This run uses the IHP SG13G2 PDK with a modified .lib file. The gates' delay, capacitance and power values were changed, so the results differ from those of the original IHP SG13G2. The other PDK files (.lef, .gds, wire RC) are unchanged.

### src/rtl/r5_stage_ctrl_if.sv
// Sample-stream handshake and frame-timing bundle for one radix-5 SDF stage controller.
// master = stream source / datapath side, slave = the controller.
interface r5_stage_ctrl_if #(
   parameter int IDX_W = 5,
   parameter int TW_AW = 7
);
   logic             in_valid;
   logic             in_sof;
   logic [2:0]       ph;
   logic [IDX_W-1:0] idx;
   logic             buf_load;
   logic             bf_fire;
   logic             out_valid;
   logic             out_sof;
   logic             out_eof;
   logic [2:0]       out_ph;
   logic [IDX_W-1:0] out_idx;
   logic [TW_AW-1:0] tw_addr;
   logic             busy;
   logic             sync_err;

   modport master (
      output in_valid, in_sof,
      input  ph, idx, buf_load, bf_fire, out_valid, out_sof, out_eof,
      input  out_ph, out_idx, tw_addr, busy, sync_err
   );

   modport slave (
      input  in_valid, in_sof,
      output ph, idx, buf_load, bf_fire, out_valid, out_sof, out_eof,
      output out_ph, out_idx, tw_addr, busy, sync_err
   );
endinterface

### src/rtl/r5_stage_ctrl.sv
// Radix-5 SDF stage sequencer: input frame counting, delayed output framing, twiddle address.
// Outputs registered; output run starts LAT cycles after the first phase-4 sample, no backpressure.
module r5_stage_ctrl #(
   parameter int D     = 17,
   parameter int LAT   = 17,
   parameter int IDX_W = 5,
   parameter int TW_AW = 7
) (
   input  logic          clk,
   input  logic          rst_n,
   r5_stage_ctrl_if.slave bus
);
   localparam int               CNT_W    = (5 * D > 1) ? $clog2(5 * D) : 1;
   localparam logic [IDX_W-1:0] IDX_LAST = IDX_W'(D - 1);
   localparam logic [IDX_W-1:0] IDX_ONE  = IDX_W'(1);
   localparam logic [CNT_W-1:0] ARM_LOAD = CNT_W'(LAT - 1);

   typedef enum logic {IN_IDLE, IN_RUN} in_st_t;
   typedef enum logic {OUT_IDLE, OUT_RUN} out_st_t;

   in_st_t           r_in_st, w_in_st_nxt;
   out_st_t          r_out_st, w_out_st_nxt;
   logic [2:0]       r_ph, w_ph_nxt, r_out_ph, w_out_ph_nxt;
   logic [IDX_W-1:0] r_idx, w_idx_nxt, r_out_idx, w_out_idx_nxt;
   logic [CNT_W-1:0] r_arm_cnt, w_arm_cnt_nxt;
   logic             r_arm, w_arm_nxt;
   logic             r_buf_load, r_bf_fire, r_sync_err;
   logic             r_out_sof, r_out_eof, r_busy;
   logic [TW_AW-1:0] r_tw, w_tw;
   logic [IDX_W+2:0] w_prod;
   logic             w_err, w_cancel, w_arm_set, w_start;
   logic             w_in_last, w_out_last;

   assign w_in_last  = (r_ph == 3'd4) && (r_idx == IDX_LAST);
   assign w_out_last = (r_out_ph == 3'd4) && (r_out_idx == IDX_LAST);

   always_comb begin
      w_in_st_nxt = r_in_st;
      w_ph_nxt    = r_ph;
      w_idx_nxt   = r_idx;
      w_err       = 1'b0;
      w_cancel    = 1'b0;
      w_arm_set   = 1'b0;
      case (r_in_st)
         IN_IDLE: begin
            if (bus.in_valid && bus.in_sof) begin
               w_in_st_nxt = IN_RUN;
               w_ph_nxt    = 3'd0;
               w_idx_nxt   = '0;
            end
         end
         IN_RUN: begin
            if (w_in_last) begin
               // Frame complete: only a fresh sof may follow without a gap
               w_ph_nxt  = 3'd0;
               w_idx_nxt = '0;
               if (!(bus.in_valid && bus.in_sof)) begin
                  w_in_st_nxt = IN_IDLE;
                  w_err       = bus.in_valid;
               end
            end else if (!bus.in_valid) begin
               w_in_st_nxt = IN_IDLE;
               w_ph_nxt    = 3'd0;
               w_idx_nxt   = '0;
               w_err       = 1'b1;
               w_cancel    = 1'b1;
            end else if (bus.in_sof) begin
               w_ph_nxt  = 3'd0;
               w_idx_nxt = '0;
               w_err     = 1'b1;
               w_cancel  = 1'b1;
            end else if (r_idx == IDX_LAST) begin
               w_ph_nxt  = r_ph + 3'd1;
               w_idx_nxt = '0;
               w_arm_set = (r_ph == 3'd3);
            end else begin
               w_idx_nxt = r_idx + IDX_ONE;
            end
         end
         default: w_in_st_nxt = IN_IDLE;
      endcase
   end

   always_comb begin
      w_arm_nxt     = r_arm;
      w_arm_cnt_nxt = r_arm_cnt;
      w_start       = 1'b0;
      w_out_st_nxt  = r_out_st;
      w_out_ph_nxt  = r_out_ph;
      w_out_idx_nxt = r_out_idx;
      if (w_arm_set) begin
         w_arm_nxt     = 1'b1;
         w_arm_cnt_nxt = ARM_LOAD;
      end else if (r_arm) begin
         if (w_cancel) begin
            w_arm_nxt = 1'b0;
         end else if (r_arm_cnt == '0) begin
            w_arm_nxt = 1'b0;
            w_start   = 1'b1;
         end else begin
            w_arm_cnt_nxt = r_arm_cnt - CNT_W'(1);
         end
      end
      // A start landing on the last sample of a run chains straight into the next run
      if (w_start) begin
         w_out_st_nxt  = OUT_RUN;
         w_out_ph_nxt  = 3'd0;
         w_out_idx_nxt = '0;
      end else if (r_out_st == OUT_RUN) begin
         if (w_out_last) begin
            w_out_st_nxt  = OUT_IDLE;
            w_out_ph_nxt  = 3'd0;
            w_out_idx_nxt = '0;
         end else if (r_out_idx == IDX_LAST) begin
            w_out_ph_nxt  = r_out_ph + 3'd1;
            w_out_idx_nxt = '0;
         end else begin
            w_out_idx_nxt = r_out_idx + IDX_ONE;
         end
      end
   end

   assign w_prod = {{IDX_W{1'b0}}, w_out_ph_nxt} * {3'b000, w_out_idx_nxt};
   assign w_tw   = (w_out_st_nxt == OUT_RUN) ? TW_AW'(w_prod) : '0;

   always_ff @(posedge clk) begin
      if (!rst_n) begin
         r_in_st    <= IN_IDLE;
         r_out_st   <= OUT_IDLE;
         r_ph       <= '0;
         r_idx      <= '0;
         r_out_ph   <= '0;
         r_out_idx  <= '0;
         r_arm      <= 1'b0;
         r_arm_cnt  <= '0;
         r_buf_load <= 1'b0;
         r_bf_fire  <= 1'b0;
         r_sync_err <= 1'b0;
         r_out_sof  <= 1'b0;
         r_out_eof  <= 1'b0;
         r_tw       <= '0;
         r_busy     <= 1'b0;
      end else begin
         r_in_st    <= w_in_st_nxt;
         r_out_st   <= w_out_st_nxt;
         r_ph       <= w_ph_nxt;
         r_idx      <= w_idx_nxt;
         r_out_ph   <= w_out_ph_nxt;
         r_out_idx  <= w_out_idx_nxt;
         r_arm      <= w_arm_nxt;
         r_arm_cnt  <= w_arm_cnt_nxt;
         r_buf_load <= (w_in_st_nxt == IN_RUN) && (w_ph_nxt != 3'd4);
         r_bf_fire  <= (w_in_st_nxt == IN_RUN) && (w_ph_nxt == 3'd4);
         r_sync_err <= w_err;
         r_out_sof  <= w_start;
         r_out_eof  <= (w_out_st_nxt == OUT_RUN) && (w_out_ph_nxt == 3'd4)
                       && (w_out_idx_nxt == IDX_LAST);
         r_tw       <= w_tw;
         r_busy     <= (w_in_st_nxt == IN_RUN) || w_arm_nxt || (w_out_st_nxt == OUT_RUN);
      end
   end

   assign bus.ph        = r_ph;
   assign bus.idx       = r_idx;
   assign bus.buf_load  = r_buf_load;
   assign bus.bf_fire   = r_bf_fire;
   assign bus.sync_err  = r_sync_err;
   assign bus.out_valid = (r_out_st == OUT_RUN);
   assign bus.out_sof   = r_out_sof;
   assign bus.out_eof   = r_out_eof;
   assign bus.out_ph    = r_out_ph;
   assign bus.out_idx   = r_out_idx;
   assign bus.tw_addr   = r_tw;
   assign bus.busy      = r_busy;
endmodule

### src/flat_wrapper.sv
// flat-port wrapper written by rule: the top's interface ports become plain ports
module r5_stage_ctrl_flat 
#(
   parameter int D     = 17,
   parameter int LAT   = 17,
   parameter int IDX_W = 5,
   parameter int TW_AW = 7
)
  (clk, rst_n, bus_in_valid, bus_in_sof, bus_ph, bus_idx, bus_buf_load, bus_bf_fire, bus_out_valid, bus_out_sof, bus_out_eof, bus_out_ph, bus_out_idx, bus_tw_addr, bus_busy, bus_sync_err);
  r5_stage_ctrl_if #(.IDX_W(IDX_W), .TW_AW(TW_AW)) bus_i ();
  input  logic clk;
  input  logic rst_n;
  input wire logic [$bits(bus_i.in_valid)-1:0] bus_in_valid;
  input wire logic [$bits(bus_i.in_sof)-1:0] bus_in_sof;
  output wire logic [$bits(bus_i.ph)-1:0] bus_ph;
  output wire logic [$bits(bus_i.idx)-1:0] bus_idx;
  output wire logic [$bits(bus_i.buf_load)-1:0] bus_buf_load;
  output wire logic [$bits(bus_i.bf_fire)-1:0] bus_bf_fire;
  output wire logic [$bits(bus_i.out_valid)-1:0] bus_out_valid;
  output wire logic [$bits(bus_i.out_sof)-1:0] bus_out_sof;
  output wire logic [$bits(bus_i.out_eof)-1:0] bus_out_eof;
  output wire logic [$bits(bus_i.out_ph)-1:0] bus_out_ph;
  output wire logic [$bits(bus_i.out_idx)-1:0] bus_out_idx;
  output wire logic [$bits(bus_i.tw_addr)-1:0] bus_tw_addr;
  output wire logic [$bits(bus_i.busy)-1:0] bus_busy;
  output wire logic [$bits(bus_i.sync_err)-1:0] bus_sync_err;
  assign bus_i.in_valid = bus_in_valid;
  assign bus_i.in_sof = bus_in_sof;
  assign bus_ph = bus_i.ph;
  assign bus_idx = bus_i.idx;
  assign bus_buf_load = bus_i.buf_load;
  assign bus_bf_fire = bus_i.bf_fire;
  assign bus_out_valid = bus_i.out_valid;
  assign bus_out_sof = bus_i.out_sof;
  assign bus_out_eof = bus_i.out_eof;
  assign bus_out_ph = bus_i.out_ph;
  assign bus_out_idx = bus_i.out_idx;
  assign bus_tw_addr = bus_i.tw_addr;
  assign bus_busy = bus_i.busy;
  assign bus_sync_err = bus_i.sync_err;
  r5_stage_ctrl #(.D(D), .LAT(LAT), .IDX_W(IDX_W), .TW_AW(TW_AW)) u_core (.clk(clk), .rst_n(rst_n), .bus(bus_i));
endmodule
### config.mk
export PLATFORM = ihp-sg13g2
export DESIGN_NAME = r5_stage_ctrl_flat
export DESIGN_NICKNAME = d
export VERILOG_FILES = /design/src/rtl/r5_stage_ctrl_if.sv /design/src/rtl/r5_stage_ctrl.sv /design/src/flat_wrapper.sv
export SDC_FILE = /design/constraint.sdc
export NUM_CORES = 1
export LEC_CHECK = 0
export BUFFER_PORTS_ARGS = -buffer_cell sg13g2_buf_1
export CORE_MARGIN = 24
export CORE_UTILIZATION = 40
export CTS_BUF_LIST = sg13g2_buf_4 sg13g2_buf_8 sg13g2_buf_16
export CTS_CLUSTER_DIAMETER = 30
export DETAILED_ROUTE_END_ITERATION = 6
export LIB_FILES = /design/modified/sg13g2_stdcell_typ_1p20V_25C.lib
export PLACE_DENSITY = 0.66
export SYNTH_ARGS = -nofsm -noshare
export SYNTH_HDL_FRONTEND = slang
export SYNTH_SLANG_ARGS = --single-unit
export TNS_END_PERCENT = 1
### constraint.sdc
create_clock -name clk -period 2.4 [get_ports clk]
set_input_delay 0.6 -clock clk [delete_from_list [all_inputs] [get_ports clk]]
set_output_delay 0.6 -clock clk [all_outputs]
set_load 0.01 [all_outputs]
### ihp-sg13g2_excerpts/config.mk
# From ihp-sg13g2/config.mk (excerpt)
# A value set with ?= is a default, which the design's own settings replace.
export DONT_USE_CELLS += \
sg13g2_lgcp_1 \
sg13g2_sighold \
sg13g2_slgcp_1 \
sg13g2_dfrbp_2
export MIN_ROUTING_LAYER    ?= Metal2
export MAX_ROUTING_LAYER    ?= Metal5
### ihp-sg13g2_excerpts/tech.lef
# From ihp-sg13g2/lef/sg13g2_tech.lef (excerpt)
LAYER Metal1
  TYPE ROUTING ;
  DIRECTION HORIZONTAL ;
  PITCH 0.42 ;
  WIDTH 0.16 ;
END Metal1
LAYER Metal2
  TYPE ROUTING ;
  DIRECTION VERTICAL ;
  PITCH 0.48 ;
  WIDTH 0.20 ;
END Metal2
LAYER Metal3
  TYPE ROUTING ;
  DIRECTION HORIZONTAL ;
  PITCH 0.42 ;
  WIDTH 0.20 ;
END Metal3
LAYER Metal4
  TYPE ROUTING ;
  DIRECTION VERTICAL ;
  PITCH 0.48 ;
  WIDTH 0.20 ;
END Metal4
LAYER Metal5
  TYPE ROUTING ;
  DIRECTION HORIZONTAL ;
  PITCH 0.42 ;
  WIDTH 0.20 ;
END Metal5
# From ihp-sg13g2/lef/sg13g2_stdcell.lef (excerpt)
SITE CoreSite
  CLASS CORE ;
  SIZE 0.48 BY 3.78 ;
END CoreSite
### ihp-sg13g2_excerpts/setRC.tcl
# From ihp-sg13g2/setRC.tcl (excerpt)
# kohm/um and pF/um, for estimates until the routed wires are extracted.
set_layer_rc -layer Metal2 -resistance 2.53519E-03 -capacitance 1.69121E-04
set_layer_rc -layer Metal3 -resistance 1.54329E-03 -capacitance 1.82832E-04
set_layer_rc -layer Metal4 -resistance 6.31424E-04 -capacitance 1.66454E-04
set_layer_rc -layer Metal5 -resistance 6.84051E-04 -capacitance 8.57431E-05
set_wire_rc -signal -resistance 2.07259E-03 -capacitance 1.73072E-04
set_wire_rc -clock -resistance 2.48603E-03 -capacitance 1.44812E-04
### ihp-sg13g2_excerpts/modified/cells.lib
/* modified .lib (not the original values) */
/* Excerpt of the modified library that the flow read. It holds, for a selection of cell families,
   the type with the most total area after synthesis (run 1). It also covers part of the worst setup
   path after layout (run 1). Delay tables are given for some arcs of that path, cut to the rows and
   columns near its slews and loads. Where several tables fit an arc's edges, the slowest sets its
   delay; tables that set no delay on this path are left out. The other tables are samples, cut to
   their first index points. Everything else is left out. */
/* /design/modified/sg13g2_stdcell_typ_1p20V_25C.lib (modified) */
library (sg13g2_stdcell_typ_1p20V_25C) {
  delay_model : table_lookup;
  capacitive_load_unit (1,pf);
  leakage_power_unit : "1pW";
  time_unit : "1ns";
  voltage_unit : "1V";
  nom_voltage : 1.2;
  power_lut_template (POWER_7x7ds1) {
    variable_1 : input_transition_time;
    variable_2 : total_output_net_capacitance;
  }
  lu_table_template (TIMING_DELAY_7x7ds1) {
    variable_1 : input_net_transition;
    variable_2 : total_output_net_capacitance;
  }
  power_lut_template (passive_POWER_7x1ds1) {
    variable_1 : input_transition_time;
  }
  cell (sg13g2_a21oi_1) {
    area : 9.072;
    cell_leakage_power : 121.346;
    pin (Y) {
      direction : "output";
      function : "!((A1*A2)+B1)";
      timing () {
        related_pin : "A2";
        timing_sense : negative_unate;
        timing_type : combinational;
        cell_fall (TIMING_DELAY_7x7ds1) {
          index_1 ("0.0186, 0.0966");
          index_2 ("0.001, 0.0234");
          values ( \
            "0.0341066, 0.10783", \
            "0.0565697, 0.136955" \
          );
        }
      }
      internal_power () {
        related_pin : "B1";
        rise_power (POWER_7x7ds1) {
          index_1 ("0.0186, 0.0966, 0.174");
          index_2 ("0.001, 0.0234, 0.039");
          values ( \
            "0.00271188, 0.00325296, 0.00320304", \
            "0.00264, 0.00295201, 0.00301009", \
            "0.00282622, 0.00285944, 0.0029314" \
          );
        }
      }
    }
    pin (A1) {
      direction : "input";
      capacitance : 0.0030742;
      rise_capacitance : 0.00304564;
      fall_capacitance : 0.00310276;
    }
    pin (A2) {
      direction : "input";
      capacitance : 0.00311048;
      rise_capacitance : 0.00315774;
      fall_capacitance : 0.00306322;
    }
    pin (B1) {
      direction : "input";
      capacitance : 0.00293586;
      rise_capacitance : 0.00300778;
      fall_capacitance : 0.00286395;
    }
  }
  cell (sg13g2_and2_1) {
    area : 9.072;
    cell_leakage_power : 130.73;
    pin (X) {
      direction : "output";
      function : "(A*B)";
    }
    pin (A) {
      direction : "input";
      capacitance : 0.00292394;
      rise_capacitance : 0.00292603;
      fall_capacitance : 0.00292185;
    }
    pin (B) {
      direction : "input";
      capacitance : 0.00291654;
      rise_capacitance : 0.00297792;
      fall_capacitance : 0.00285515;
    }
  }
  cell (sg13g2_and4_1) {
    area : 14.5152;
    pin (X) {
      direction : "output";
      function : "(A*B*C*D)";
      timing () {
        related_pin : "C";
        timing_sense : positive_unate;
        timing_type : combinational;
        cell_rise (TIMING_DELAY_7x7ds1) {
          index_1 ("0.0966, 0.174");
          index_2 ("0.001, 0.0234, 0.039");
          values ( \
            "0.190223, 0.287087, 0.339796", \
            "0.215251, 0.313447, 0.366299" \
          );
        }
      }
    }
    pin (A) {
      direction : "input";
      capacitance : 0.00272524;
      rise_capacitance : 0.00270986;
      fall_capacitance : 0.00274061;
    }
    pin (B) {
      direction : "input";
      capacitance : 0.00287016;
      rise_capacitance : 0.0029098;
      fall_capacitance : 0.00283051;
    }
    pin (C) {
      direction : "input";
      capacitance : 0.00286487;
      rise_capacitance : 0.00291522;
      fall_capacitance : 0.00281452;
    }
    pin (D) {
      direction : "input";
      capacitance : 0.00287402;
      rise_capacitance : 0.00293523;
      fall_capacitance : 0.00281281;
    }
  }
  cell (sg13g2_buf_1) {
    area : 7.2576;
    cell_leakage_power : 170.991;
    pin (X) {
      direction : "output";
      function : "A";
      timing () {
        related_pin : "A";
        timing_sense : positive_unate;
        timing_type : combinational;
        cell_fall (TIMING_DELAY_7x7ds1) {
          index_1 ("0.0966, 0.174, 0.3294");
          index_2 ("0.001, 0.0234, 0.039");
          values ( \
            "0.0666754, 0.110866, 0.138126", \
            "0.0822284, 0.127502, 0.154847", \
            "0.103526, 0.151779, 0.179051" \
          );
        }
      }
    }
    pin (A) {
      direction : "input";
      capacitance : 0.00244446;
      rise_capacitance : 0.00247615;
      fall_capacitance : 0.00241277;
    }
  }
  cell (sg13g2_dfrbpq_1) {
    area : 48.9888;
    cell_leakage_power : 561.568;
    pin (Q) {
      direction : "output";
      function : "IQ";
      timing () {
        related_pin : "CLK";
        timing_sense : non_unate;
        timing_type : rising_edge;
        cell_rise (TIMING_DELAY_7x7ds1) {
          index_1 ("0.0186, 0.0966");
          index_2 ("0.001, 0.0234");
          values ( \
            "0.15006, 0.212694", \
            "0.186128, 0.249314" \
          );
        }
      }
    }
    pin (CLK) {
      direction : "input";
      capacitance : 0.00312974;
      rise_capacitance : 0.00335537;
      fall_capacitance : 0.0028665;
      internal_power () {
        rise_power (passive_POWER_7x1ds1) {
          index_1 ("0.0186, 0.0966, 0.174");
          values ( \
            "0.0109363, 0.0105539, 0.01058" \
          );
        }
      }
    }
    pin (D) {
      direction : "input";
      capacitance : 0.00160417;
      rise_capacitance : 0.00159277;
      fall_capacitance : 0.00161558;
    }
    pin (RESET_B) {
      direction : "input";
      capacitance : 0.00574793;
      rise_capacitance : 0.00575915;
      fall_capacitance : 0.00573857;
    }
    ff (IQ,IQN) {
      clear : "RESET_B'";
      clocked_on : "CLK";
      next_state : "D";
    }
  }
  cell (sg13g2_inv_1) {
    area : 5.4432;
    cell_leakage_power : 71.8236;
    pin (Y) {
      direction : "output";
      function : "!(A)";
      timing () {
        related_pin : "A";
        timing_sense : negative_unate;
        timing_type : combinational;
        cell_rise (TIMING_DELAY_7x7ds1) {
          index_1 ("0.0186, 0.0966, 0.174");
          index_2 ("0.001, 0.0234, 0.039");
          values ( \
            "0.020976, 0.0865948, 0.1307", \
            "0.0406301, 0.129927, 0.175789", \
            "0.0504485, 0.164251, 0.215462" \
          );
        }
      }
    }
    pin (A) {
      direction : "input";
      capacitance : 0.00309685;
      rise_capacitance : 0.00315274;
      fall_capacitance : 0.00304097;
    }
  }
  cell (sg13g2_mux2_1) {
    area : 18.144;
    cell_leakage_power : 458.191;
    pin (X) {
      direction : "output";
      function : "(!S*A0)+(S*A1)";
      timing () {
        related_pin : "S";
        timing_sense : negative_unate;
        timing_type : combinational;
        when : "(A0 * !A1)";
        cell_fall (TIMING_DELAY_7x7ds1) {
          index_1 ("0.0186, 0.0966");
          index_2 ("0.001, 0.0234");
          values ( \
            "0.106727, 0.157607", \
            "0.132434, 0.183258" \
          );
        }
      }
    }
    pin (A0) {
      direction : "input";
      capacitance : 0.00222444;
      rise_capacitance : 0.00225841;
      fall_capacitance : 0.00219046;
    }
    pin (A1) {
      direction : "input";
      capacitance : 0.00230769;
      rise_capacitance : 0.00234152;
      fall_capacitance : 0.00227386;
    }
    pin (S) {
      direction : "input";
      capacitance : 0.00404025;
      rise_capacitance : 0.00407727;
      fall_capacitance : 0.00400322;
    }
  }
  cell (sg13g2_nand2_1) {
    area : 7.2576;
    cell_leakage_power : 95.8698;
    pin (Y) {
      direction : "output";
      function : "!(A*B)";
      timing () {
        related_pin : "A";
        timing_sense : negative_unate;
        timing_type : combinational;
        cell_rise (TIMING_DELAY_7x7ds1) {
          index_1 ("0.0186, 0.0966");
          index_2 ("0.001, 0.0234");
          values ( \
            "0.0161298, 0.0616708", \
            "0.031031, 0.0919542" \
          );
        }
      }
    }
    pin (A) {
      direction : "input";
      capacitance : 0.00259734;
      rise_capacitance : 0.00263488;
      fall_capacitance : 0.0025598;
    }
    pin (B) {
      direction : "input";
      capacitance : 0.00268031;
      rise_capacitance : 0.00278643;
      fall_capacitance : 0.00257418;
    }
  }
  cell (sg13g2_nor2_1) {
    area : 7.2576;
    cell_leakage_power : 92.8743;
    pin (Y) {
      direction : "output";
      function : "!(A+B)";
      internal_power () {
        related_pin : "B";
        rise_power (POWER_7x7ds1) {
          index_1 ("0.0186, 0.0966");
          index_2 ("0.001, 0.0234");
          values ( \
            "0.00356407, 0.00423069", \
            "0.00343097, 0.00382655" \
          );
        }
      }
    }
    pin (A) {
      direction : "input";
      capacitance : 0.00310149;
      rise_capacitance : 0.00307242;
      fall_capacitance : 0.00313056;
    }
    pin (B) {
      direction : "input";
      capacitance : 0.00297744;
      rise_capacitance : 0.00305263;
      fall_capacitance : 0.00290225;
    }
  }
  cell (sg13g2_nor3_1) {
    area : 9.072;
    pin (Y) {
      direction : "output";
      function : "!(A+B+C)";
      timing () {
        related_pin : "B";
        timing_sense : negative_unate;
        timing_type : combinational;
        cell_rise (TIMING_DELAY_7x7ds1) {
          index_1 ("0.0186, 0.0966");
          index_2 ("0.001, 0.0234");
          values ( \
            "0.0599162, 0.226939", \
            "0.0810456, 0.251071" \
          );
        }
      }
    }
    pin (A) {
      direction : "input";
      capacitance : 0.0030712;
      rise_capacitance : 0.00302953;
      fall_capacitance : 0.00311286;
    }
    pin (B) {
      direction : "input";
      capacitance : 0.00308271;
      rise_capacitance : 0.0030729;
      fall_capacitance : 0.00309252;
    }
    pin (C) {
      direction : "input";
      capacitance : 0.00295674;
      rise_capacitance : 0.0030357;
      fall_capacitance : 0.00287777;
    }
  }
  cell (sg13g2_o21ai_1) {
    area : 9.072;
    cell_leakage_power : 210.222;
    pin (Y) {
      direction : "output";
      function : "!((A1+A2)*B1)";
      timing () {
        related_pin : "A1";
        timing_sense : negative_unate;
        timing_type : combinational;
        cell_rise (TIMING_DELAY_7x7ds1) {
          index_1 ("0.0186, 0.0966, 0.174");
          index_2 ("0.001, 0.0234");
          values ( \
            "0.0501311, 0.16772", \
            "0.0715112, 0.192024", \
            "0.085413, 0.212824" \
          );
        }
      }
    }
    pin (A1) {
      direction : "input";
      capacitance : 0.00333783;
      rise_capacitance : 0.00342954;
      fall_capacitance : 0.00324613;
    }
    pin (A2) {
      direction : "input";
      capacitance : 0.00330719;
      rise_capacitance : 0.00349226;
      fall_capacitance : 0.00312212;
    }
    pin (B1) {
      direction : "input";
      capacitance : 0.00317753;
      rise_capacitance : 0.00326662;
      fall_capacitance : 0.00308844;
    }
  }
  cell (sg13g2_or3_1) {
    area : 12.7008;
    cell_leakage_power : 141.431;
    pin (X) {
      direction : "output";
      function : "(A+B+C)";
      timing () {
        related_pin : "A";
        timing_sense : positive_unate;
        timing_type : combinational;
        cell_rise (TIMING_DELAY_7x7ds1) {
          index_1 ("0.0186, 0.0966");
          index_2 ("0.001, 0.0234, 0.039");
          values ( \
            "0.0658475, 0.134841, 0.179425", \
            "0.107551, 0.176947, 0.22149" \
          );
        }
      }
    }
    pin (A) {
      direction : "input";
      capacitance : 0.00212727;
      rise_capacitance : 0.00213594;
      fall_capacitance : 0.0021186;
    }
    pin (B) {
      direction : "input";
      capacitance : 0.00207266;
      rise_capacitance : 0.00210279;
      fall_capacitance : 0.00204252;
    }
    pin (C) {
      direction : "input";
      capacitance : 0.00197053;
      rise_capacitance : 0.0020495;
      fall_capacitance : 0.00189156;
    }
  }
  cell (sg13g2_tiehi) {
    area : 7.2576;
    cell_leakage_power : 62.7114;
    pin (L_HI) {
      direction : "output";
      function : "1";
    }
  }
  cell (sg13g2_xnor2_1) {
    area : 14.5152;
    cell_leakage_power : 259.04;
    pin (Y) {
      direction : "output";
      function : "!(A^B)";
      timing () {
        related_pin : "A";
        timing_sense : non_unate;
        timing_type : combinational;
        cell_rise (TIMING_DELAY_7x7ds1) {
          index_1 ("0.0186, 0.0966, 0.174, 0.3294");
          index_2 ("0.001, 0.0234, 0.039");
          values ( \
            "0.0397092, 0.136083, 0.201733", \
            "0.0598146, 0.159566, 0.225482", \
            "0.0723045, 0.179848, 0.246333", \
            "0.0889724, 0.215724, 0.28648" \
          );
        }
      }
    }
    pin (A) {
      direction : "input";
      capacitance : 0.0053407;
      rise_capacitance : 0.00537223;
      fall_capacitance : 0.00530917;
    }
    pin (B) {
      direction : "input";
      capacitance : 0.00483389;
      rise_capacitance : 0.00485413;
      fall_capacitance : 0.00481366;
    }
  }
}
The following results are with the modified .lib, not the original.
The excerpt's cells in the synthesized netlist (run 1)
- cells by type (cell ; number ; area (µm²)):
    dfrbpq_1 ; 39 ; 1910.6
    a21oi_1 ; 29 ; 263.1
    nor2_1 ; 28 ; 203.2
    nand2_1 ; 20 ; 145.2
    o21ai_1 ; 16 ; 145.2
    xnor2_1 ; 10 ; 145.2
    mux2_1 ; 7 ; 127.0
    and2_1 ; 13 ; 117.9
    nor3_1 ; 11 ; 99.8
    or3_1 ; 6 ; 76.2
    inv_1 ; 12 ; 65.3
    buf_1 ; 8 ; 58.1
    and4_1 ; 2 ; 29.0
    tiehi ; 1 ; 7.3
    types not in the excerpt (17) ; 98 ; 1142.9
    all cells ; 300 ; 4535.8

Cell delays on the worst setup path of the routed design (run 1)
With extracted wires. A load is pins plus wire; the timer also models wire resistance, so a delay can differ from the table's value at that load.
- path kind: input to register
- input arrival: 0.6000 ns
- arc by arc (cell ; pins ; edges ; input wire delay (ns) ; input slew (ns) ; load capacitance (pF) ; arc delay (ns)):
    buf_1 ; A -> X ; rise -> rise ; 0.0001 ; 0.0001 ; 0.0215 ; 0.0792
    nor2b_2 ; B_N -> Y ; rise -> rise ; 0.0003 ; 0.0738 ; 0.0320 ; 0.1654
    and4_1 ; C -> X ; rise -> rise ; 0.0004 ; 0.1244 ; 0.0086 ; 0.2321
    a21oi_1 ; A2 -> Y ; rise -> fall ; 0.0001 ; 0.0684 ; 0.0160 ; 0.1006
    buf_1 ; A -> X ; fall -> fall ; 0.0002 ; 0.1186 ; 0.0373 ; 0.1395
    a221oi_1 ; A1 -> Y ; fall -> rise ; 0.0005 ; 0.0946 ; 0.0061 ; 0.1407
    xnor2_1 ; A -> Y ; rise -> rise ; 0.0000 ; 0.1124 ; 0.0107 ; 0.1063
    and3_1 ; C -> X ; rise -> rise ; 0.0001 ; 0.0909 ; 0.0192 ; 0.2223
    nor3_2 ; C -> Y ; rise -> fall ; 0.0002 ; 0.1083 ; 0.0038 ; 0.0421
    nor3_1 ; B -> Y ; fall -> rise ; 0.0000 ; 0.0425 ; 0.0047 ; 0.0944
    mux2_1 ; S -> X ; rise -> fall ; 0.0000 ; 0.0822 ; 0.0021 ; 0.1303
- arrival time: 2.0547 ns
- required time: 2.4672 ns
- path slack: 0.4124 ns

The following results are with the modified .lib, not the original.
==> metrics list, run 1 <==
- H-tree levels: 3
* Cell taking the most area after synthesis: sg13g2_dfrbpq_1
- Setup-violating endpoint count in the final report: 0
* Starting density of the core: 41.9%
* Area of the mapped netlist: 4540 um2
* Number of routed nets with antenna violations: 0
- The clock passes through at most 2 buffers.
- After global routing the overflow that remains totals 0.
- STA classifies the critical path startpoint as an input pin.
- The tree built by TritonCTS fans out to 39 sinks.
* Post-layout utilization of the core: 47.8%
* Hold crit path type: register to register
* Total negative slack for setup checks: 0 ns
- Worst Setup Slack, final: 0.412 ns
* Number of cells in the design after placement: 370
* Switching fraction of total power: 14.4%
* Max-capacitance violation count: 0
* Metal2 Wirelength: about 4.2 mm
- Die area: approximately 24000 um2
- After synthesis the netlist holds a flip-flop and latch count of 39.
- Fraction of layout instances using a drive strength above 1: 3.16%
* Internal power consumption: roughly 1000 uW
* Initial DRC Count: 205
* Combinational cell fraction of total power: 2.4%
* Max Freq: 0.503 GHz
- Number of core rows: 27
* Width of the die: 154 um
- From synthesis to final layout, the design area changed by 14.0%.
- Power density of the placed cells: 235 nW/um2
* Final Power: 1220 uW
* Worst Path Max Fanout: 8
- Vias in the first global route: around 2300
- Entering global routing, the biggest net connects 9 pins.
- Global routing consumed, over all layers together, 5.14% of the routing resources.
* First-pass DRT Iterations: 4
- Post-layout instance count excluding filler cells: 380
- Wire length of the first global-routing pass: ~14 mm
- At the pin with the least slew margin, the transition time is 0.378 ns.
* Final Critical Period: 1.99 ns
* Root Driver: sg13g2_buf_4
- Count of endpoints failing hold in the final timing report: 0
- The critical path contains buffers and inverters numbering 2 combined.
- Dividing the detail-routed wire length by the instance count gives 22.7 um.
- After technology mapping, the gate count stands at 300.
- VDD IR max: 2.91 mV
* Area share of the leading cell type in the synthesized netlist: between 40% and 50%
- After legalization and detailed placement, the total HPWL measured 6.73 mm.
- The clock network is responsible for 25.8% of the overall power.
- Number of setup buffers added after CTS: 0
* Power share of the sequential group: 71.9%
- At the worst endpoint, the arrival time is between 2 and 2.5 ns.
- The setup path with the least slack is of type input pin to register.
- Worst skew pair latency: roughly 0.18 ns
* Max transition margin: 84.9%
* Vertical extent of the die: 154 um
* Primary flip-flop cell chosen by synthesis mapping: sg13g2_dfrbpq_1
- DRC viols: 0
* Number of well-tap cells placed: 0
- Leading cell type by number of instances after synthesis: sg13g2_dfrbpq_1
* Max Transition Viols Final: 0
- Post-synthesis cell type count: 31
* Worst slack at placement: around 0.25 ns
- For this block, the routed nets add up to 8.62 mm of wire.
* Family of cells with the greatest summed delay on the critical path: simple AND/OR/NAND/NOR gates
- Sorting the synthesized cells by area gives the leading types as sg13g2_dfrbpq_1 (42%), sg13g2_a21oi_1 (5.8%), sg13g2_nor2_1 (4.5%).
- Floorplan Core Area: between 10000 and 15000 um2
- Average vias per placed instance: about 6
- For this design the static power due to leakage is 0.399 uW.
- Slowest cell on crit path: sg13g2_and4_1
- Resized Gates After CTS: 0
- Summed over all nets, wire length on Metal4 after detailed routing comes to 236 um.
- Worst Setup End Kind: register
* Port Buffers: 33
- At the worst endpoint, the required time is between 2 and 2.5 ns.
* Skew final: 0.00662 ns
- The flow ran to the end, and the final reports show no timing, DRC or antenna violations.
* P_sw: 175 uW
* Unrepaired setup endpoints after global routing: no
- Hold-fix buffer count after cts: 0
* Crit-path cells: buf_1, nor2b_2, and4_1, a21oi_1, buf_1, a221oi_1, xnor2_1, and3_1, nor3_2, nor3_1, mux2_1
- Crit-path max cell delay: around 0.23 ns
- Cell occurring most often along the worst timing path: sg13g2_buf_1
- CTS clk-pin slew, worst paths: 0.03 ns
* Final RePlAce weighted congestion: 0.496
- In the synthesized netlist, the cells that appear most often are sg13g2_dfrbpq_1 (39), sg13g2_a21oi_1 (29), sg13g2_nor2_1 (28).
- The detailed router placed 2295 vias in this run.
- Boundary Pins: 34
* Pins over their fanout limit: 0
* Number of inserted diodes: 0
- Fill cells in the final layout number roughly 690.
* Number of synthesis warnings: 1
- Fraction of the yosys area taken by sequential cells: 42.1%
* Metal3 routed WL: between 4 and 5 mm
* Number of antenna violations at the first check in global routing: 0
- CTS buffer count: 9
- Period utilization: 82.8%
- Syn Area/Cell: 15.1 um2
* Clock tree from TritonCTS: built
- At the end of the flow, the number of nets in the layout was 385.
==> layer usage <==
layer,vias up,share of wire (%),track usage (%)
Metal2,1017,49,12.1
Metal4,0,2.7,0.0764
Metal1,1220,-,-
Metal5,-,0,0
Metal3,58,49,8.76
==> tightest hold or removal path, cell delays in order (launching register included) <==
cell,delay (ns)
sg13g2_dfrbpq_1,0.17
sg13g2_nand2b_1,0.03
sg13g2_a21oi_1,0.04
==> worst paths after layout <==
path                                                    endpoint                        startpoint  slack, ns  cells after the start
worst max register to register  u_core.bus.tw_addr[5]$_SDFF_PN0_  u_core.bus.out_idx[0]$_SDFF_PN0_       0.58                      9
worst max-delay path            u_core.bus.tw_addr[6]$_SDFF_PN0_                      bus_in_valid       0.41                     11
worst min-delay path            u_core.r_arm_cnt[0]$_SDFFE_PP0P_  u_core.r_arm_cnt[0]$_SDFFE_PP0P_       0.28                      2
worst min register to register  u_core.r_arm_cnt[0]$_SDFFE_PP0P_  u_core.r_arm_cnt[0]$_SDFFE_PP0P_       0.28                      2
==> placed cells by master, fill, tap and decap left out, types with 4 or more instances in the layout <==
cell and instances:
sg13g2_o21ai_1 16, sg13g2_inv_1 13, sg13g2_nor4_1 7, sg13g2_nor2b_1 11, sg13g2_nand4_1 5, sg13g2_or3_1 6
sg13g2_and2_1 13, sg13g2_xnor2_1 10, sg13g2_mux2_1 7, sg13g2_tiehi 39, sg13g2_a21o_1 10, sg13g2_nor2_1 28
sg13g2_and3_1 4, sg13g2_buf_1 41, sg13g2_nor3_1 11, sg13g2_dfrbpq_1 39, sg13g2_nand2b_1 10, sg13g2_or2_1 7
sg13g2_xor2_1 9, sg13g2_a22oi_1 4, sg13g2_nand2_1 20, sg13g2_a221oi_1 13, sg13g2_buf_4 9, sg13g2_nand3b_1 4
sg13g2_nand3_1 8, sg13g2_a21oi_1 29
==> per-stage QoR <==
step,hold slack (ns),cell area (um2)
floorplan,0.254,4810
global placement,0.271,5040
detailed placement,0.272,5040
CTS,0.281,5170
global route,0.303,5170
finish,0.277,5170
==> power by group through the flow <==
stage,combinational (uW),clock (uW),sequential [uW]
floorplan,20.5,0,884
CTS,28.3,330,875
global route,32.6,358,874
finish,28.7,314,875
detailed placement,28.1,0,884
global placement,28.1,0,884
==> cell type report <==
cell class	instances	area, um2	share of cell area [%]
Inverter	12	65.3	1.26
Multi-Input combinational cell	239	2480	47.9
Clock buffer	9	131	2.53
Timing Repair Buffer	41	298	5.75
Tie cell	39	283	5.47
Sequential cell	39	1910	36.9
Clock inverter	1	5.44	0.105
==> cell families after synthesis <==
logic type / share of synthesized area, %
AND/OR/NAND/NOR: 28.9
AO/OA/AOI/OAI: 16.9
flip-flops: 42.1
buffers and inverters: 3.04
XOR/XNOR: 6.08
multiplexers: 2.80
other: 0.160
==> sequential cells by signal (all words and copies together) (netlist names), 3 cells and up <==
name / flops
u_core.bus.tw_addr: 7
u_core.r_arm_cnt: 7
u_core.bus.idx: 5
u_core.bus.out_idx: 5
u_core.bus.out_ph: 3
u_core.bus.ph: 3
No activity file was read; power rests on OpenSTA's default activity.
==> inputs of run 2 (changes only) <==
--- a/config.mk
+++ b/config.mk
@@ -12,7 +12,7 @@
 export CTS_CLUSTER_DIAMETER = 30
 export DETAILED_ROUTE_END_ITERATION = 6
 export LIB_FILES = /design/modified/sg13g2_stdcell_typ_1p20V_25C.lib
-export PLACE_DENSITY = 0.66
+export PLACE_DENSITY = 0.68
 export SYNTH_ARGS = -nofsm -noshare
 export SYNTH_HDL_FRONTEND = slang
 export SYNTH_SLANG_ARGS = --single-unit
==> constraint.sdc (replaced) <==
create_clock -name clk -period 1.8 [get_ports clk]
set_input_delay 0.45 -clock clk [delete_from_list [all_inputs] [get_ports clk]]
set_output_delay 0.45 -clock clk [all_outputs]
set_load 0.01 [all_outputs]
The following results are with the modified .lib, not the original.
==> run 2 against run 1 <==
Non-clock buffer count is 26 higher. Count of clock-buffer cells in the layout stayed put. Clock skew is 0.0014 ns lower. Sequential power is 34% higher. Worst setup slack worse by 0.29 ns. Highest routed layer is now Metal5. Global-route usage is 0.075 points higher. Largest cell class unchanged. Sequential share of layout area is 1.3 points lower. First-iteration DRC count is 19% lower. Combinational power is 43% higher. Flip-flop and latch count stayed put. Wire length is 2.2% higher.
==> metrics list, run 2 (same netlist as run 1, synthesis figures left out) <==
- Total negative slack for setup checks: 0 ns (unchanged)
* Period utilization: 93.2%
- The worst-skew pair later-pin latency came to 0.17 ns (about the same).
- Boundary Pins: 34 (unchanged)
- The worst-case vdd ir drop was 2.51 mV (-14%).
- For this design, the slowest cell found on the critical path is sg13g2_or3_1.
- The worst setup path is of the register to register kind.
- The area of the multi-input gates was 2480 um2 (unchanged).
- Root Driver: sg13g2_buf_4
- Required time of the critical path: 1.87 ns (-0.60 ns)
- The highest layer touched by signal routing is Metal5.
- The diode insertion count for antenna repair is 0 (unchanged).
* Vertical extent of the die: 154 um (unchanged)
- The maximum number of pins on one net before global-route repair was 9 (unchanged).
- The residual DRC count is 0 (unchanged).
* Sequential cell area: 1910 um2 (unchanged)
- Count of endpoints failing hold in the final timing report: 0 (unchanged)
- Max transition margin: 90.2% (+5.3 points)
- The cell internal power dissipation came to 1390 uW (+33%).
* H-tree levels: 3 (unchanged)
- The horizontal die dimension was 154 um (unchanged).
- Unrepaired setup endpoints after global routing: no
- Setup-violating endpoint count in the final report: 0 (unchanged)
- Most common cell after layout, fill and taps aside: sg13g2_buf_1
* Resized Gates After CTS: 0 (unchanged)
- The number of cells traversed by the worst hold path came to 2 (unchanged).
- The transition time of the tightest slew-check pin was 0.246 ns (-0.132 ns).
- The maximum root-to-sink buffer count is 2 (unchanged).
* Number of well-tap cells placed: 0 (unchanged)
- The initial core utilization was 41.9% (unchanged).
* Clock group share of total power: 25.9% (about the same)
- Final Critical Period: 1.68 ns
* Type of element launching the critical path: register
- Metal3 routed WL: 4.04 mm (-3.6%)
- The area of the die was 23900 um2 (unchanged).
* Number of setup buffers added after CTS: 0 (unchanged)
- The number of max-cap violations was 0 (unchanged).
- Final RePlAce weighted congestion: 0.491 (-1.1%)
- Metal2 Wirelength: 4.41 mm (+5.3%)
- The static leakage power was 0.392 uW (-1.8%).
- Floorplan Core Area: 10800 um2 (unchanged)
* Average vias per placed instance: 5.82 (-3.7%)
* CP arrival: 1.75 ns (-0.30 ns)
- Total track usage: 5.21% (+0.075 points)
- The proportion of total power due to net switching was 14.6% (+0.24 points).
- Synthesis-to-finish area growth: 18.2%
* Hold-fix buffer count after cts: 0 (unchanged)
- Number of routed nets with antenna violations: 0 (unchanged)
* Most frequent cells in the layout: sg13g2_buf_1 (66), sg13g2_dfrbpq_1 (39), sg13g2_tiehi (39)
- The Metal4 wire length is 334 um (+42%).
- Worst Path Max Fanout: 6 (-2)
* NumNets Final: 411 (+6.8%)
* GRT overflow: 0 (unchanged)
- The detailed-route wire length was 8.81 mm (+2.2%).
- The initial antenna violation count is 0 (unchanged).
- The routed wire length per instance is 21.7 um (-4.3%).
* Clock tree from TritonCTS: built
- P_sw: 239 uW (+36%)
* Power share of the sequential group: 71.6% (-0.3 points)
- The run finished with clean final reports.
- First-pass DRT Iterations: 4 (unchanged)
- CTS clk-pin slew, worst paths: 0.04 ns (about the same)
* Number of core rows: 27 (unchanged)
- The count of final max-slew check failures came to 0 (unchanged).
- The filler cell count in the final layout came to 663 (-3.5%).
- Traced cell by cell, the critical path runs through or3_1, or3_1, a221oi_1, buf_1, nand4_1, a221oi_1, a221oi_1, buf_1, or2_1, a21oi_1, nand2b_1.
- Wire length of the first global-routing pass: 14.3 mm (+3.8%)
- The number of cell instances on the worst register-to-register path is 11 (+2).
- Port Buffers: 33 (unchanged)
* Sinks on Clock Net: 39 (unchanged)
- The post-detailed-placement half-perimeter wirelength is 7.09 mm (+5.2%).
* Skew final: 0.00518 ns (-0.00144 ns)
* Initial DRC Count: 166 (-19%)
- The post-placement setup slack is 0.00928 ns (-0.240 ns).
- The total power per unit cell area was 304 nW/um2 (+29%).
* Vias in the first global route: 2408 (+4.5%)
* Fraction of layout instances using a drive strength above 1: 3.20% (+0.044 points)
- Worst Setup Slack, final: 0.123 ns (-0.290 ns)
- The tightest min-delay check is of the register to register type.
* Via total after detailed routing: 2362 (+2.9%)
* Pins over their fanout limit: 0 (unchanged)
- The combinational power share was 2.5% (about the same).
- The number of buffers inserted during clock tree synthesis was 9 (unchanged).
- Worst Setup End Kind: register
- The final core utilization was 49.5% (+1.8 points).
- Cell occurring most often along the worst timing path: sg13g2_a221oi_1
* Crit-path max cell delay: 0.22 ns (about the same)
- Max Freq: 0.596 GHz
[run 2: worst paths after layout]
check                                                      start                                to  slack [ns]
worst min register to register  u_core.r_arm_cnt[0]$_SDFFE_PP0P_  u_core.r_arm_cnt[0]$_SDFFE_PP0P_        0.28
worst min-delay path            u_core.r_arm_cnt[0]$_SDFFE_PP0P_  u_core.r_arm_cnt[0]$_SDFFE_PP0P_        0.28
worst max register to register  u_core.bus.out_idx[2]$_SDFF_PN0_  u_core.bus.tw_addr[5]$_SDFF_PN0_        0.12
worst max-delay path            u_core.bus.out_idx[2]$_SDFF_PN0_  u_core.bus.tw_addr[5]$_SDFF_PN0_        0.12
[run 2: per-layer routing]
layer   up-vias  track usage, %
Metal2     1031            12.7
Metal1     1276               -
Metal4        2           0.172
Metal5        -               0
Metal3       53            8.50
[run 2: power by group through the flow]
stage	clock network, uW	logic (uW)	registers [uW]
2_1_floorplan	0	27.3	1180
3_3_place_gp	0	39.8	1180
3_5_place_dp	0	39.6	1180
4_1_cts	440	39.7	1170
5_1_grt	473	47.2	1170
6_report	423	40.9	1170
[run 2: final cells by class]
type	count	area share [%]
clock buffer	9	2.44
clock inverter	1	0.101
tie	39	5.28
multi-input combinational	239	46.2
inverter	12	1.22
timing repair buffer	67	9.10
sequential	39	35.6
[run 2: through the flow]
stage	area, um2	instances	hold slack, ns	power, uW
finish	5360	406	0.280	1630
global route	5360	406	0.293	1690
CTS	5360	406	0.281	1650
detailed placement	5230	396	0.272	1220
global placement	5230	396	0.273	1220
floorplan	4810	338	0.254	1210
[run 2: worst max-delay path, delay by kind of cell (launching register included)]
kind                   cells  cell delay [ns]
AOI/OAI and AO/OA          4             0.54
and+or+nand+nor            5             0.65
buffers and inverters      2             0.20
DFF                        1             0.17
==> inputs of run 3 (changes only) <==
--- a/config.mk
+++ b/config.mk
@@ -7,12 +7,12 @@
 export LEC_CHECK = 0
 export BUFFER_PORTS_ARGS = -buffer_cell sg13g2_buf_1
 export CORE_MARGIN = 24
-export CORE_UTILIZATION = 40
+export CORE_UTILIZATION = 49
 export CTS_BUF_LIST = sg13g2_buf_4 sg13g2_buf_8 sg13g2_buf_16
 export CTS_CLUSTER_DIAMETER = 30
 export DETAILED_ROUTE_END_ITERATION = 6
 export LIB_FILES = /design/modified/sg13g2_stdcell_typ_1p20V_25C.lib
-export PLACE_DENSITY = 0.68
+export PLACE_DENSITY = 0.8
 export SYNTH_ARGS = -nofsm -noshare
 export SYNTH_HDL_FRONTEND = slang
 export SYNTH_SLANG_ARGS = --single-unit
The following results are with the modified .lib, not the original.
==> run 3 against run 2 <==
Clock skew rose by 0.0023 ns. Sequential share of layout area rose by 0.13 points. Core utilization rose by 12 points. Sequential power barely moved. Non-clock buffer count fell by 3. Final cell count fell by 0.74%. Worst hold slack improved by 0.012 ns. Global-route usage rose by 0.86 points. Final area fell by 0.37%. First-iteration DRC count rose by 25%. Critical path depth fell by 2. Clock power rose by 0.9%.
==> metrics list, run 3 (same netlist as run 1, synthesis figures left out) <==
- The residual overflow from global routing is 0 (unchanged).
- Outcome: completed
* Family of cells with the greatest summed delay on the critical path: simple AND/OR/NAND/NOR gates
- Startpoint of the tightest hold check path: u_core.r_arm_cnt[0]$_SDFFE_PP0P_
- The clock edge transition at the registers on the reported setup and hold paths is 0.03 ns (about the same).
- By instance count, the cell type seen most on the critical path is sg13g2_a221oi_1.
- Traced cell by cell, the critical path runs through or3_1, or4_1, a221oi_1, or3_1, a221oi_1, a221oi_1, nor3_2, nor3_1, mux2_1.
* Final RePlAce weighted congestion: 0.551 (+12%)
- The number of buffers inserted during clock tree synthesis is 9 (unchanged).
- The detailed-route wire length is 9.05 mm (+2.7%).
* Setup-violating endpoint count in the final report: 0 (unchanged)
* Fraction of layout instances using a drive strength above 1: 3.47% (+0.27 points)
- Sinks on Clock Net: 39 (unchanged)
- Root Driver: sg13g2_buf_4
- Most frequent cells in the layout: sg13g2_buf_1 (62), sg13g2_dfrbpq_1 (39), sg13g2_tiehi (39)
- The transition time of the tightest slew-check pin was 0.203 ns (-0.0425 ns).
- The share of the clock period used by the worst path after layout was 93.2% (about the same).
- The number of global-route vias before repair is 2444 (+1.5%).
* Synthesis-to-finish area growth: 17.8%
- The horizontal die dimension came to 144 um (-6.7%).
- Floorplan Core Area: 8710 um2 (-20%)
* Hold-fix buffer count after cts: 0 (unchanged)
- The count of buffering cells on the critical path with inverters included was 0 (-2).
- Post-layout instance count excluding filler cells: 403 (-0.74%)
- The overall power after layout is 1630 uW (+0.26%).
- Vertical extent of the die: 144 um (-6.7%)
- The number of placed cells counting well taps was 392 (-1.0%).
- Most common cell after layout, fill and taps aside: sg13g2_buf_1
- Average routed wire per standard cell: 22.4 um (+3.5%)
* Type of element launching the critical path: register
- The worst relative slew slack was 91.9% (+1.7 points).
- The max-fanout violation count was 0 (unchanged).
- The smallest hold slack was 0.292 ns (+0.0120 ns).
- First-pass DRT Iterations: 4 (unchanged)
- The count of buffers inserted at the top-level ports came to 33 (unchanged).
- Number of routed nets with antenna violations: 0 (unchanged)
- Die area: 20800 um2 (-13%)
- Area after detailed placement: 5200 um2 (-0.52%)
- Origin of the critical flop-to-flop path: u_core.bus.out_idx[3]$_SDFF_PN0_
- The shortest clock period the worst path allows after layout came to 1.68 ns (+0.000246 ns).
* Crit path kind: register to register
- The number of buffers inserted by post-CTS setup repair came to 0 (unchanged).
* Max-capacitance violation count: 0 (unchanged)
- The diode insertion count for antenna repair is 0 (unchanged).
* Worst Setup End Kind: register
- The post-detailed-placement half-perimeter wirelength was 7.25 mm (+2.4%).
- The worst-case vdd ir drop was 2.51 mV (about the same).
* Slowest cell on crit path: sg13g2_or4_1
- Skew final: 0.00748 ns (+0.00230 ns)
- Resized Gates After CTS: 0 (unchanged)
* Required time of the critical path: 1.86 ns (about the same)
* H-tree levels: 3 (unchanged)
- CP arrival: 1.74 ns (about the same)
- The maximum root-to-sink buffer count came to 2 (unchanged).
- The maximum single-stage delay on the critical path came to 0.27 ns (+0.05 ns).
* Total track usage: 6.08% (+0.86 points)
* Hold crit path type: register to register
* Number of antenna violations at the first check in global routing: 0 (unchanged)
- Worst Path Max Fanout: 6 (unchanged)
- Pin count of the biggest net entering global routing: 9 (unchanged)
- Via total after detailed routing: 2424 (+2.6%)
- The initial core utilization was 52.1% (+10 points).
- Post-route cell area: 5340 um2 (-0.37%)
* DRC viols: 0 (unchanged)
- Number of well-tap cells placed: 0 (unchanged)
- Beginning of the critical path: u_core.bus.out_idx[3]$_SDFF_PN0_
* Max Transition Viols Final: 0 (unchanged)
- Power density of the placed cells: 306 nW/um2 (+0.63%)
- Average vias per placed instance: 6.01 (+3.4%)
* Max Freq: 0.596 GHz (about the same)
* Unrepaired setup endpoints after global routing: yes
* Number of core rows: 24 (-11%)
- The worst-skew pair later-pin latency came to 0.17 ns (about the same).
- The total number of nets in the final design came to 408 (-0.73%).
- Initial DRC Count: 207 (+25%)
- Wire length of the first global-routing pass: 15.0 mm (+4.7%)
- The static leakage power is 0.246 uW (-37%).
- Count of endpoints failing hold in the final timing report: 0 (unchanged)
* Boundary Pins: 34 (unchanged)
* Clock tree from TritonCTS: built
-- run 3: cell count changes in the layout (fill, tap and decap cells not counted) --
cell | previous run | this run
sg13g2_buf_1 | 66 | 62
sg13g2_buf_2 | 1 | 2
-- run 3: worst paths after layout --
| path | endpoint | slack (ns) | cells after the start |
|---|---|---|---|
| hold reg to reg | u_core.r_arm_cnt[0]$_SDFFE_PP0P_ | 0.29 | 2 |
| setup / recovery | u_core.bus.tw_addr[6]$_SDFF_PN0_ | 0.12 | 9 |
| hold / removal | u_core.r_arm_cnt[0]$_SDFFE_PP0P_ | 0.29 | 2 |
| setup reg to reg | u_core.bus.tw_addr[6]$_SDFF_PN0_ | 0.12 | 9 |
-- run 3: area by class of cell --
type,count,area [um2]
Clock buffer,9,131
Fill cell,515,3370
Inverter,12,65.3
Tie cell,39,283
Timing Repair Buffer,64,468
Sequential cell,39,1910
Clock inverter,1,5.44
Multi-Input combinational cell,239,2480
-- run 3: worst min-delay path, cell delays in order (launching register included) --
cell             delay (ns)
sg13g2_dfrbpq_1        0.18
sg13g2_nand2b_1        0.03
sg13g2_a21oi_1         0.05
-- run 3: stage by stage --
step / setup TNS (ns) / util (%) / setup slack [ns]
6_report: 0 / 61.4 / 0.122
3_3_place_gp: 0 / 59.7 / 0.0305
4_1_cts: 0 / 61.3 / 0.115
5_1_grt: -0.00394 / 61.4 / -0.00394
2_1_floorplan: 0 / - / 0.0622
3_5_place_dp: -0.0291 / 59.7 / -0.0240
-- run 3: power breakdown --
part	internal [uW]	switching [uW]
Clock	214	213
Sequential	1160	1.84
Combinational	12.1	28.5
-- run 3: per-layer routing --
layer	track usage, %	part of all wire [%]	wire, um	vias to the layer above
Metal1	-	-	-	1272
Metal3	9.87	45	4100	89
Metal5	0	0	0	-
Metal2	14.9	49	4420	1063
Metal4	0.0643	5.7	519	0
